[src/rtl/lzc_seq.sv]
// Multi-cycle handshaked leading-zero counter: scans CHUNK bits per cycle, MSB first.
// Define LZC_SEQ_NORM_EN to produce the left-normalised operand on o_norm.
module lzc_seq #(
  parameter int unsigned WIDTH = 24,
  parameter int unsigned CHUNK = 4
) (
  input  logic             clk,
  input  logic             reset_n,
  input  logic             i_valid,
  output logic             o_ready,
  input  logic [WIDTH-1:0] i_data,
  output logic             o_valid,
  input  logic             i_ready,
  output logic [6:0]       o_cnt,
  output logic             o_zero,
  output logic [WIDTH-1:0] o_norm
);

  localparam int unsigned NCHUNK = (WIDTH + CHUNK - 1) / CHUNK;

  typedef enum logic [1:0] {StIdle, StScan, StDone} state_e;

  state_e           state_q;
  logic [WIDTH-1:0] sr_q;
  logic [6:0]       acc_q;
  logic [6:0]       idx_q;
  logic [6:0]       cnt_q;
  logic             zero_q;
  logic [CHUNK-1:0] top;
  logic [6:0]       lz;
  logic [6:0]       acc_next;
  logic             accept;

  // Leading zeros of a nonzero chunk; the highest set bit wins.
  function automatic logic [6:0] chunk_lz(input logic [CHUNK-1:0] c);
    logic [6:0] r;
    r = 7'(CHUNK);
    for (int i = 0; i < int'(CHUNK); i++) begin
      if (c[i]) r = 7'(int'(CHUNK) - 1 - i);
    end
    return r;
  endfunction

  // Bits shifted in from the right are zero, so a partial last chunk is zero-padded.
  always_comb begin
    top      = sr_q[WIDTH-1 -: CHUNK];
    lz       = chunk_lz(top);
    acc_next = acc_q + 7'(CHUNK);
  end

  always_comb begin
    o_ready = 1'b0;
    unique case (state_q)
      StIdle:  o_ready = 1'b1;
      StScan:  o_ready = 1'b0;
      StDone:  o_ready = i_ready;
      default: o_ready = 1'b0;
    endcase
  end

  assign accept  = o_ready & i_valid;
  assign o_valid = (state_q == StDone);
  assign o_cnt   = cnt_q;
  assign o_zero  = zero_q;

`ifdef LZC_SEQ_NORM_EN
  logic [WIDTH-1:0] norm_q;
  assign o_norm = norm_q;
`else
  assign o_norm = '0;
`endif

  always_ff @(posedge clk) begin
    if (!reset_n) begin
      state_q <= StIdle;
      sr_q    <= '0;
      acc_q   <= '0;
      idx_q   <= '0;
      cnt_q   <= '0;
      zero_q  <= 1'b0;
`ifdef LZC_SEQ_NORM_EN
      norm_q  <= '0;
`endif
    end else begin
      unique case (state_q)
        StIdle: begin
          if (accept) begin
            sr_q    <= i_data;
            acc_q   <= '0;
            idx_q   <= '0;
            state_q <= StScan;
          end
        end
        StScan: begin
          if (top != '0) begin
            cnt_q   <= acc_q + lz;
            zero_q  <= 1'b0;
            state_q <= StDone;
`ifdef LZC_SEQ_NORM_EN
            sr_q    <= sr_q << lz;
            norm_q  <= sr_q << lz;
`endif
          end else begin
            acc_q <= acc_next;
            sr_q  <= sr_q << CHUNK;
            idx_q <= idx_q + 7'd1;
            if (idx_q == 7'(NCHUNK - 1)) begin
              // Padding bits of a partial last chunk would overcount; clamp.
              cnt_q   <= (acc_next > 7'(WIDTH)) ? 7'(WIDTH) : acc_next;
              zero_q  <= 1'b1;
              state_q <= StDone;
`ifdef LZC_SEQ_NORM_EN
              norm_q  <= '0;
`endif
            end
          end
        end
        StDone: begin
          if (i_ready) begin
            if (i_valid) begin
              sr_q    <= i_data;
              acc_q   <= '0;
              idx_q   <= '0;
              state_q <= StScan;
            end else begin
              state_q <= StIdle;
            end
          end
        end
        default: state_q <= StIdle;
      endcase
    end
  end

endmodule
[config.mk]
export PLATFORM = ihp-sg13g2
export DESIGN_NAME = lzc_seq
export DESIGN_NICKNAME = d
export VERILOG_FILES = /design/src/rtl/lzc_seq.sv
export SDC_FILE = /design/constraint.sdc
export NUM_CORES = 1
export LEC_CHECK = 0
export ABC_CLOCK_PERIOD_IN_PS = 1660
export BUFFER_PORTS_ARGS = -buffer_cell sg13g2_buf_2
export CORE_MARGIN = 20
export CORE_UTILIZATION = 50
export DETAILED_ROUTE_END_ITERATION = 8
export PLACE_DENSITY = 0.75
export SLEW_MARGIN = 20
export SYNTH_ARGS = -nofsm -noshare
export SYNTH_HDL_FRONTEND = slang
export SYNTH_SLANG_ARGS = --single-unit
[constraint.sdc]
create_clock -name clk -period 1.66 [get_ports clk]
set_clock_uncertainty 0.2 [all_clocks]
set_input_delay 0.083 -clock clk [delete_from_list [all_inputs] [get_ports clk]]
set_output_delay 0.083 -clock clk [all_outputs]
set_load 0.05 [all_outputs]
Word level (Yosys, flattened, before mapping) --
Cells that the tools add are included.
Word-level totals: register bits after elaboration 48, bits of input ports 28, output and inout port bits 34, logic and storage cells 54
Operators by class: $add $sub $neg 3, magnitude comparators 1, equality and inequality tests 8, multiplexer cells 28, bitwise gates (word level) 1, reductions and logical operators 7
Operator list (count):
- 2-to-1 mux 24 bit | 4
- one-hot mux 24 bit (3 select lines) | 1
- 2-to-1 mux 7 bit | 10
- one-hot mux 7 bit (3 select lines) | 2
- 2-to-1 mux 2 bit | 4
- adder 7 x 1 -> 7 bit (second input constant) | 1
- adder 7 x 3 -> 7 bit (second input constant) | 1
- adder 7 bit | 1
- equality test 7 x 3 -> 1 bit (second input constant) | 1
- greater-than comparator 7 x 5 -> 1 bit (second input constant) | 1
- 2-to-1 mux 3 bit | 2
- inequality test 2 bit (second input constant) | 3
- one-hot mux 2 bit (3 select lines) | 1
- AND reduction 5 bit | 1
- nonzero test 4 bit | 1
- 2-to-1 mux 1 bit | 3
- inequality test 3 bit (second input constant) | 1
- AND reduction 3 bit | 1
- nonzero test 3 bit | 1
- equality test 2 x 1 -> 1 bit (second input constant) | 1
- equality test 2 bit (second input constant) | 1
- zero test 2 bit | 1
- inequality test 2 x 1 -> 1 bit (second input constant) | 1
- one-hot mux 1 bit (2 select lines) | 1
- 3 further kinds | 3

Logic depth before layout (Yosys ltp) --
Gate-level depths: netlist of run 1.
depth after elaboration 6, mapped depth 7, gate-level depth less buffers 5

Least setup slack after synthesis of run 1 --
OpenSTA, ideal clock, no wires.
path kind flip-flop to flip-flop, from register sr_q[23], to register idx_q[6], library setup time 118 ps, data arrival time 1020 ps, data required time 1342 ps, path slack 322 ps, cell stages (with the launch flop) 8, buffers on the path 2, period minus slack after synthesis 1338 ps, path through dfrbpq_1 -> or4_1 -> buf_2 -> nor2_2 -> or2_1 -> buf_8 -> nand4_1 -> mux2_1
On the way: word-level cells in the longest chain between the ends 3
Ends and longest elaborated chain:
- from (decl) | RTL line 24 | logic [WIDTH-1:0] sr_q;
- from (signal assigned) | RTL line 88 | sr_q <= i_data;
- from (signal assigned) | RTL line 105 | sr_q <= sr_q << CHUNK;
- from (signal assigned) | RTL line 121 | sr_q <= i_data;
- nonzero test 4 bit | RTL line 95 | if (top != '0) begin
- inequality test 2 bit (no line)
- AND reduction 5 bit (no line)
- to (signal assigned) | RTL line 106 | idx_q <= idx_q + 7'd1;
- to (decl) | RTL line 26 | logic [6:0] idx_q;
Every way passes these cells. A chain may end at the register's enable or synchronous reset.

Final worst setup path of run 1 --
from input i_ready, to register state_q[0]
On the way: word-level cells in the longest chain between the ends 4, elaborated cells between the ends (all ways) 5, classes of those cells 2 x eq/ne; 1 x mux; 1 x bitwise; 1 x reduce/logical
Ends and longest elaborated chain:
- from (decl) | RTL line 13 | input logic i_ready,
- one-hot mux 1 bit (2 select lines) | RTL line 53 | unique case (state_q)
- bitwise AND 1 bit | RTL line 61 | assign accept = o_ready & i_valid;
- inequality test 2 bit (no line)
- AND reduction 3 bit (no line) (*)
- to (signal assigned) | RTL line 75 | state_q <= StIdle;
- to (signal assigned) | RTL line 91 | state_q <= StScan;
- to (signal assigned) | RTL line 98 | state_q <= StDone;
- to (decl) | RTL line 23 | state_e state_q;
Every way passes the cells marked *; elsewhere a longest branch is shown, timed or not.

==> results.ini, run 1 <==
[timing]
slew_headroom_pct = 86.84
finalCriticalPeriod_ns = 1.600
worstMarginPinSlew_ns = 0.3299
hold_viol = 0
slew_violations = 0
setup-tns-final_ns = 0
fin_ws_ns = 0.06012
hold_ws_ns = 0.09963
setup_viol = 0
rsz0062_at_grt = no
fmax_mhz = 625.0
period_share_pct = 96.38
fanout_violations = 0

[worst_hold_path]
hold_class = flip-flop to flip-flop
hp-start = o_cnt[5]
hold_depth = 2
worstHoldEndpoint = o_cnt[5]

[pwr]
clock_power_share_pct = 16.5
comb_power_share_pct = 21.0
internal-power_mw = 2.070
sw_frac_of_total_pct = 23.09
vdd_drop_max_mv = 3.801
switching_power_uw = 621.4
pwr-share-seq_pct = 62.5
leakage_nw = 201.3
powerDensity_nw_per_um2 = 451.0

[logic_synthesis]
yosysSeqAreaShare_pct = 48.79
synth.avg_cell_area_um2 = 15.35
syn_area_um2 = 4619
synth_flop_cell = dfrbpq_1
syn_inst = 301
ys_warn_count = 1
ys_ff_latch = 46
synth.distinct_cells = 30

[worst_setup_path]
crit_chain = dlygate4sd3_1, buf_2, nand2_1, o21ai_1, dlygate4sd3_1, a21oi_1, dlygate4sd3_1
end_kind = flip-flop
crit_type = input port to flip-flop
worst-path-max-fanout = 3
worstReg2RegStart = sr_q[22]
timing.critical_path.mode_cell = dlygate4sd3_1
critPathSlowestCell = dlygate4sd3_1
max_stage_delay_ns = 0.38
startpoint_type = input port
ff2ff_setup_slack_ns = 0.10
worst-r2r-cell-count = 6
required_ns = 1.57
arrival_ns = 1.51
timing.rr.end = state_q[0]

[floorplanning]
fp.dieW_um = 136.1
start_util_pct = 53.31
io_pins = 62
rows = 24
die_h_um = 136.1
dieArea_um2 = 18530
num_tap_cells = 0
design.core.area_um2 = 8666

[routing]
wirelength_um = 9256
drc = 0
vias_per_cell = 5.252
drtAntennaViolNets = 0
drtIter0Drc = 139
wire_per_inst_um = 21.38
drtPass1Iterations = 4
num_vias = 2274

[grt]
grt_pass1_wl_um = 14570
grt_use_total_pct = 7.189
antenna_found_initial = 0
grt_max_degree = 9
grt_overflow = 0
grt_pass1_vias = 2328

[final_layout]
fin_nets = 461
final_common_cell = nor2_1
final_cell_mix = nor2_1 (54), dfrbpq_1 (46), tiehi (46)
drive_gt1_share_pct = 12.70
postLayoutCellArea_um2 = 5968
antenna_cells = 0
n_fill_cell = 422
syn2layout_area_growth_pct = 29.18
utilization_pct = 68.87

[clock_network]
clkSlewWorstSetupHoldPaths_ns = 0.04
cts.sinks = 46
clockBufferDepth = 2
cts_tree = built
cts_max_level = 3
clk_latency_ns = 0.23
root_buffer = buf_4
cts_made_buffers = 9

[place]
routabilityCongestion = 0.5027
placed_cell_area_um2 = 5334
io_buffers = 37
place_hpwl_um = 6803
pre_cts_ws_ns = 0.1858

[run]
drv_cap = 0

[outcome]
status = finished clean

==> Yosys cell counts (all sizes together) (2+ instances only) <==
cell type / instances / area (um2)
a21oi: 21 / 196.0
a22oi: 7 / 75.94
and2: 5 / 45.36
buf: 40 / 315.7
dfrbpq: 46 / 2253
inv: 9 / 48.99
mux2: 21 / 381.0
nand2: 20 / 145.2
nand2b: 4 / 36.29
nand3: 14 / 127.0
nand4: 3 / 32.66
nor2: 56 / 413.7
nor2b: 5 / 45.36
nor3: 20 / 181.4
nor4: 3 / 43.55
o21ai: 15 / 136.1
or2: 3 / 27.22
or4: 2 / 29.03
==> how the worst max path moves through the flow <==
| stage | from | end | slack [ns] | cells past startpoint |
|---|---|---|---|---|
| after floorplan | sr_q[23] | idx_q[6] | 0.32 | 7 |
| after global placement | sr_q[23] | sr_q[6] | 0.23 | 6 |
| after detailed placement | sr_q[23] | sr_q[6] | 0.19 | 6 |
| after CTS | sr_q[23] | state_q[0] | 0.03 | 6 |
| after global routing | sr_q[22] | state_q[0] | 0.0008 | 6 |
| final | i_ready | state_q[0] | 0.06 | 7 |
==> power by group through the flow <==
| stage | Clock (mW) | Sequential [mW] | Combinational [mW] |
|---|---|---|---|
| detailed placement | 0 | 1.70 | 0.497 |
| finish | 0.444 | 1.68 | 0.565 |
| global route | 0.498 | 1.69 | 0.620 |
| CTS | 0.453 | 1.68 | 0.546 |
| global placement | 0 | 1.70 | 0.491 |
| floorplan | 0 | 1.70 | 0.386 |
==> cell families after synthesis <==
logic type / synth area share (%)
AOI/OAI and AO/OA: 9.146
buffers and inverters: 7.895
xor gates and xnor gates: 0.6285
and+or+nand+nor: 24.98
muxes: 8.249
other: 0.3142
DFF: 48.79
==> metrics by stage <==
step	total power, mW	instances
global placement	2.187	393
global route	2.807	433
CTS	2.680	433
detailed placement	2.198	393
finish	2.692	433
floorplan	2.086	369
==> sequential cells by signal (all words and copies together), names as in the netlist <==
| name | count |
|---|---|
| acc_q | 5 |
| idx_q | 7 |
| o_cnt | 7 |
| o_zero | 1 |
| sr_q | 24 |
| state_q | 2 |
==> critical path: cells and delay by family <==
family          cells  cell delay, ns
buf+inv             4            1.20
compound gates      2            0.15
simple gates        1            0.08
==> metal layers <==
metal | vias up | wire [um] | GRT usage (%)
Metal1 | 1224 | - | -
Metal3 | 44 | 3592 | 9.839
Metal5 | - | 9 | 0
Metal4 | 2 | 182 | 0
Metal2 | 1004 | 5472 | 20.21
==> layout make-up <==
type	count	area (um2)	area share [%]
sequential	46	2253	37.76
timing repair buffer	93	1027	17.21
clock inverter	2	10.89	0.1824
inverter	9	48.99	0.8209
clock buffer	9	130.6	2.189
multi-input combinational	204	1989	33.32
tie	70	508.0	8.513
==> repair_timing <==
item,in CTS,in global routing
hold endpoints to repair,30,0
gates resized for setup,0,3
setup endpoints to repair,0,1
hold buffers,29,0
setup buffers,0,0
Note: power is estimated with default switching activity, not from simulation.
==> inputs of run 2 (changes only) <==
--- a/config.mk
+++ b/config.mk
@@ -11,6 +11,7 @@
 export CORE_UTILIZATION = 50
 export DETAILED_ROUTE_END_ITERATION = 8
 export PLACE_DENSITY = 0.75
+export RECOVER_POWER = 25
 export SLEW_MARGIN = 20
 export SYNTH_ARGS = -nofsm -noshare
 export SYNTH_HDL_FRONTEND = slang
==> results.ini, run 2 (synthesized netlist as in run 1, its figures left out) <==
[outcome]
status = finished clean  ; unchanged

[routing]
drc = 0  ; unchanged
num_vias = 2271  ; was 2274
drtAntennaViolNets = 0  ; unchanged
drtIter0Drc = 130  ; was 139
wirelength_um = 9234  ; was 9256 um
vias_per_cell = 5.245  ; was 5.252
wire_per_inst_um = 21.33  ; was 21.38 um
drtPass1Iterations = 4  ; unchanged

[final_layout]
fin_nets = 461  ; unchanged
drive_gt1_share_pct = 10.39  ; was 12.70%
largest_reg_flops = 24  ; unchanged
syn2layout_area_growth_pct = 28.79  ; was 29.18%
final_common_cell = nor2_1  ; unchanged
stdcell_count = 433  ; unchanged
final_cell_mix = nor2_1 (54), dfrbpq_1 (46), tiehi (46)  ; unchanged
antenna_cells = 0  ; unchanged
top_register = sr_q  ; unchanged

[grt]
grt_util_metal3_pct = 9.839  ; unchanged
metal2_usage_pct = 20.21  ; unchanged
grt_max_degree = 9  ; unchanged
grt_pass1_vias = 2328  ; unchanged
grt_use_total_pct = 7.189  ; unchanged
antenna_found_initial = 0  ; unchanged
grtUsagemetal4_pct = 0  ; unchanged
grt_pass1_wl_um = 14570  ; unchanged
top_usage_layer = Metal2  ; unchanged
grt_overflow = 0  ; unchanged

[timing]
setup_viol = 0  ; unchanged
slew_headroom_pct = 87.03  ; was 86.84%
fmax_mhz = 625.6  ; was 625.0 MHz
fanout_violations = 0  ; unchanged
hold_viol = 0  ; unchanged
rsz0062_at_grt = no  ; unchanged
setup-tns-final_ns = 0  ; unchanged
worstMarginPinSlew_ns = 0.3251  ; was 0.3299 ns
period_share_pct = 96.30  ; was 96.38%
hold_ws_ns = 0.09939  ; was 0.09963 ns
finalCriticalPeriod_ns = 1.599  ; was 1.600 ns
fin_ws_ns = 0.06144  ; was 0.06012 ns
slew_violations = 0  ; unchanged

[worst_setup_path]
worst-path-max-fanout = 3  ; unchanged
crit_type = input port to flip-flop  ; unchanged
startpoint_type = input port  ; unchanged
timing.critical_path.mode_cell = dlygate4sd3_1  ; unchanged
critPathSlowestCell = dlygate4sd3_1  ; unchanged
end_kind = flip-flop  ; unchanged
max_stage_delay_ns = 0.38  ; about the same
ff2ff_setup_slack_ns = 0.10  ; about the same
cp.buffers_inverters = 4  ; unchanged
arrival_ns = 1.51  ; about the same
required_ns = 1.57  ; about the same
crit_chain = dlygate4sd3_1, buf_2, nand2_1, o21ai_1, dlygate4sd3_1, a21oi_1, dlygate4sd3_1  ; unchanged
critPathTopFamily = buffers and inverters  ; unchanged

[clock_network]
cts_made_buffers = 9  ; unchanged
clkSlewWorstSetupHoldPaths_ns = 0.04  ; about the same
clk_latency_ns = 0.23  ; about the same
cts_tree = built  ; unchanged
root_buffer = buf_4  ; unchanged
clockBufferDepth = 2  ; unchanged
cts_setup_buffers = 0  ; unchanged
cts_max_level = 3  ; unchanged
cts.sinks = 46  ; unchanged

[floorplanning]
fp.dieW_um = 136.1  ; unchanged
start_util_pct = 53.31  ; unchanged
die_h_um = 136.1  ; unchanged
rows = 24  ; unchanged
design.core.area_um2 = 8666  ; unchanged
num_tap_cells = 0  ; unchanged
dieArea_um2 = 18530  ; unchanged
io_pins = 62  ; unchanged

[place]
pre_cts_ws_ns = 0.1858  ; unchanged
dp_cells = 393  ; unchanged
io_buffers = 37  ; unchanged
routabilityCongestion = 0.5027  ; unchanged
place_hpwl_um = 6803  ; unchanged

[worst_hold_path]
hold_class = flip-flop to flip-flop  ; unchanged

[run]
drv_cap = 0  ; unchanged

[pwr]
vdd_drop_max_mv = 3.801  ; about the same
powerDensity_nw_per_um2 = 451.8  ; was 451.0 nW/um2
leakage_nw = 200.4  ; was 201.3 nW

## run 2: cell count changes in the layout (fill, tap and decap cells not counted)
cell   change
buf_2     -10
buf_1     +10
## run 2: power breakdown
group / internal [mW] / switching [mW]
registers: 1.63 / 0.0496
logic: 0.231 / 0.330
clock network: 0.203 / 0.242
## run 2: worst reg2reg max path, stage by stage (launching register included)
cell           delay (ns)
dfrbpq_1             0.23
or4_1                0.25
nor2_2               0.14
buf_8                0.12
nand2_1              0.06
a21oi_1              0.07
dlygate4sd3_1        0.37
## run 2: routing by layer
layer / part of all wire, % / wire length [um]
Metal2: 59 / 5479
Metal5: 0 / 0
Metal4: 1.9 / 175
Metal3: 39 / 3579
## run 2: worst paths after layout
path         startpoint          to  depth (start not counted)
min            o_cnt[5]    o_cnt[5]                          2
max reg2reg    sr_q[22]  state_q[0]                          6
min reg2reg    o_cnt[5]    o_cnt[5]                          2
max             i_ready  state_q[0]                          7
## run 2: timing repair
action	in CTS	in global routing
hold buffers	29	0
resized for setup	0	3
endpoints found under the hold margin	30	0
setup endpoints to repair	0	1
## run 2: final cells by class
type | instances | area, um2
multi-input combinational | 204 | 1989
tie | 70 | 508.0
timing repair buffer | 93 | 1009
sequential | 46 | 2253
clock buffer | 9 | 130.6
inverter | 9 | 48.99
clock inverter | 2 | 10.89
fill | 431 | 2716
## run 2: stage by stage
stage	area [um2]	total power, mW	utilization (%)
finish	5949	2.688	68.66
global route	5949	2.803	68.66
CTS	5949	2.680	68.66
detailed placement	5334	2.198	61.56
global placement	5334	2.187	61.56
floorplan	5113	2.086	-
==> inputs of run 3 (changes only) <==
--- a/config.mk
+++ b/config.mk
@@ -5,12 +5,13 @@
 export SDC_FILE = /design/constraint.sdc
 export NUM_CORES = 1
 export LEC_CHECK = 0
+export ABC_AREA = 1
 export ABC_CLOCK_PERIOD_IN_PS = 1660
 export BUFFER_PORTS_ARGS = -buffer_cell sg13g2_buf_2
 export CORE_MARGIN = 20
 export CORE_UTILIZATION = 50
 export DETAILED_ROUTE_END_ITERATION = 8
-export PLACE_DENSITY = 0.75
+export PLACE_DENSITY = 0.76
 export RECOVER_POWER = 25
 export SLEW_MARGIN = 20
 export SYNTH_ARGS = -nofsm -noshare
==> results.ini, run 3 <==
[outcome]
status = finished clean  ; unchanged

[worst_setup_path]
critPathTopFamily = buffers and inverters  ; unchanged
startpoint_type = flip-flop  ; was input port
cp.buffers_inverters = 4  ; unchanged
required_ns = 1.57  ; about the same
ff2ff_setup_slack_ns = 0.19  ; was 0.10 ns
worst-path-max-fanout = 8  ; was 3
arrival_ns = 1.39  ; was 1.51 ns
worst-r2r-cell-count = 10  ; was 6
max_stage_delay_ns = 0.20  ; was 0.38 ns
timing.rr.end = idx_q[3]  ; was state_q[0]
worstReg2RegStart = sr_q[20]  ; was sr_q[22]
crit_type = flip-flop to flip-flop  ; was input port to flip-flop
crit_chain = nor2_2, nand3_1, inv_1, nand2_2, a21oi_2, buf_1, inv_8, buf_1, nor3_1, nor3_1  ; was dlygate4sd3_1, buf_2, nand2_1, o21ai_1, dlygate4sd3_1, a21oi_1, dlygate4sd3_1
critPathSlowestCell = dfrbpq_1  ; was dlygate4sd3_1
end_kind = flip-flop  ; unchanged

[logic_synthesis]
syn_inst = 305  ; was 301
synth.distinct_cells = 26  ; was 30
synth_area_leader_cell = dfrbpq_1  ; unchanged
synth_most_common_cell = a21oi_1  ; was nor2_1
synth_flop_cell = dfrbpq_1  ; unchanged
yosysSeqAreaShare_pct = 49.70  ; was 48.79%
synth_top_area_share_pct = 49.70  ; was 48.79%
ys_ff_latch = 46  ; unchanged
syn_area_um2 = 4534  ; was 4619 um2
synth.avg_cell_area_um2 = 14.87  ; was 15.35 um2
synth_common_cells = a21oi_1 (62), dfrbpq_1 (46), buf_1 (33)  ; was nor2_1 (54), dfrbpq_1 (46), buf_1 (34)
ys_warn_count = 1  ; unchanged
synth.area.top_cells = dfrbpq_1 (50%), a21oi_1 (12%), o21ai_1 (5.4%)  ; was dfrbpq_1 (49%), nor2_1 (8.5%), mux2_1 (8.2%)

[routing]
drc = 0  ; unchanged
drtAntennaViolNets = 0  ; unchanged
vias_per_cell = 5.103  ; was 5.245
num_vias = 2220  ; was 2271
wirelength_um = 8706  ; was 9234 um
drtPass1Iterations = 4  ; unchanged
drtIter0Drc = 105  ; was 130
wire_per_inst_um = 20.01  ; was 21.33 um

[timing]
fmax_mhz = 678.3  ; was 625.6 MHz
slew_headroom_pct = 90.87  ; was 87.03%
slew_violations = 0  ; unchanged
fanout_violations = 0  ; unchanged
hold_viol = 0  ; unchanged
fin_ws_ns = 0.1857  ; was 0.06144 ns
finalCriticalPeriod_ns = 1.474  ; was 1.599 ns
setup-tns-final_ns = 0  ; unchanged
setup_viol = 0  ; unchanged
period_share_pct = 88.81  ; was 96.30%
rsz0062_at_grt = no  ; unchanged
worstMarginPinSlew_ns = 0.2288  ; was 0.3251 ns

[final_layout]
drive_gt1_share_pct = 11.03  ; was 10.39%
final_cell_mix = a21oi_1 (62), dfrbpq_1 (46), tiehi (46)  ; was nor2_1 (54), dfrbpq_1 (46), tiehi (46)
n_fill_cell = 463  ; was 431
top_register = sr_q  ; unchanged
largest_reg_flops = 24  ; unchanged
final_common_cell = a21oi_1  ; was nor2_1
fin_nets = 463  ; was 461
antenna_cells = 0  ; unchanged
syn2layout_area_growth_pct = 26.93  ; was 28.79%

[floorplanning]
io_pins = 62  ; unchanged
rows = 24  ; unchanged
design.core.area_um2 = 8622  ; was 8666 um2
die_h_um = 135.2  ; was 136.1 um
dieArea_um2 = 18290  ; was 18530 um2
fp.dieW_um = 135.2  ; was 136.1 um
num_tap_cells = 0  ; unchanged
start_util_pct = 52.59  ; was 53.31%

[clock_network]
clk_latency_ns = 0.23  ; about the same
root_buffer = buf_4  ; unchanged
post_cts_resized = 0  ; unchanged
cts_max_level = 3  ; unchanged
clkSlewWorstSetupHoldPaths_ns = 0.05  ; was 0.04 ns
clockBufferDepth = 2  ; unchanged
cts_made_buffers = 9  ; unchanged
cts.sinks = 46  ; unchanged
cts_tree = built  ; unchanged
cts_setup_buffers = 0  ; unchanged

[grt]
grt_pass1_wl_um = 13650  ; was 14570 um
grt_pass1_vias = 2331  ; was 2328
grt_max_degree = 9  ; unchanged
grt_overflow = 0  ; unchanged
antenna_found_initial = 0  ; unchanged
grt_use_total_pct = 6.796  ; was 7.189%

[worst_hold_path]
hp-start = o_cnt[2]  ; was o_cnt[5]
hold_depth = 2  ; unchanged
hold_class = flip-flop to flip-flop  ; unchanged
worstHoldEndpoint = o_cnt[2]  ; was o_cnt[5]

[run]
drv_cap = 0  ; unchanged

[place]
place_hpwl_um = 6544  ; was 6803 um
io_buffers = 37  ; unchanged
routabilityCongestion = 0.5178  ; was 0.5027
pre_cts_ws_ns = 0.2329  ; was 0.1858 ns

[pwr]
leakage_nw = 204.9  ; was 200.4 nW
powerDensity_nw_per_um2 = 494.0  ; was 451.8 nW/um2
vdd_drop_max_mv = 4.424  ; was 3.801 mV

[run 3: cell count changes after synthesis, moves of 4 or more]
| cell | change |
|---|---|
| a22oi_1 | -5 |
| nor2b_1 | +17 |
| and2_1 | -5 |
| nor3_1 | -14 |
| buf_8 | +4 |
| o21ai_1 | +12 |
| inv_1 | +7 |
| a21oi_1 | +42 |
| mux2_1 | -21 |
| nor2_1 | -44 |
| nand2_1 | +12 |
[run 3: metrics by stage]
stage          cells  power, mW  cell area (um2)  hold slack, ns  utilization (%)
6_report         435      2.843             5755          0.1085            66.75
2_1_floorplan    373      2.273             5028       -0.003255                -
5_1_grt          435      2.978             5755          0.1277            66.75
3_3_place_gp     397      2.375             5195         0.06496            60.25
4_1_cts          435      2.865             5777          0.1117            67.00
3_5_place_dp     397      2.385             5195         0.07679            60.25
[run 3: tightest hold or removal path: cells and delay by family, from the launching register on]
| family | cells | cell delay [ns] |
|---|---|---|
| flops | 1 | 0.18 |
| compound gates | 1 | 0.06 |
| simple gates | 1 | 0.04 |
[run 3: per-layer routing]
| metal | part of all wire, % | track usage [%] | routed length (um) | up-vias |
|---|---|---|---|---|
| Metal1 | - | - | - | 1221 |
| Metal2 | 58 | 18.65 | 5056 | 943 |
| Metal3 | 40 | 9.668 | 3456 | 54 |
| Metal4 | 2.2 | 0 | 189 | 2 |
| Metal5 | 0.034 | 0 | 3 | - |
[run 3: cell type report]
type | count | area (um2) | area share, %
repair buffers | 91 | 963.4 | 16.74
tie cells | 70 | 508.0 | 8.827
multi-input cells | 198 | 1771 | 30.77
clock buffers | 9 | 130.6 | 2.270
inverters | 19 | 117.9 | 2.049
flip-flops and latches | 46 | 2253 | 39.16
clock inverters | 2 | 10.89 | 0.1892
[run 3: where the power goes]
group | internal [mW] | switching (mW) | total [mW]
Sequential | 1.70 | 0.0619 | 1.76
Clock | 0.203 | 0.238 | 0.440
Combinational | 0.223 | 0.421 | 0.644
Total | 2.12 | 0.721 | 2.84
[run 3: cells by family after synthesis]
logic type             after synthesis  synth area share [%]
AND/OR/NAND/NOR                    102                 19.21
AO/OA/AOI/OAI                       94                 19.21
buffers and inverters               59                 10.92
flip-flops                          46                 49.70
XOR/XNOR                             2                0.6403
other                                2                0.3201
[run 3: worst max-delay path by stage]
stage               startpoint       end  cells after the start
floorplan           state_q[1]  idx_q[3]                      8
global placement    state_q[0]   sr_q[7]                      8
detailed placement  state_q[0]   sr_q[7]                      8
CTS                 state_q[0]   sr_q[7]                      8
global route          sr_q[21]  idx_q[3]                     10
finish                sr_q[20]  idx_q[3]                     10
[run 3: timing repair]
| action | in CTS | in global routing |
|---|---|---|
| setup endpoints to repair | 0 | 0 |
| endpoints found under the hold margin | 30 | 0 |
| hold buffers | 27 | 0 |
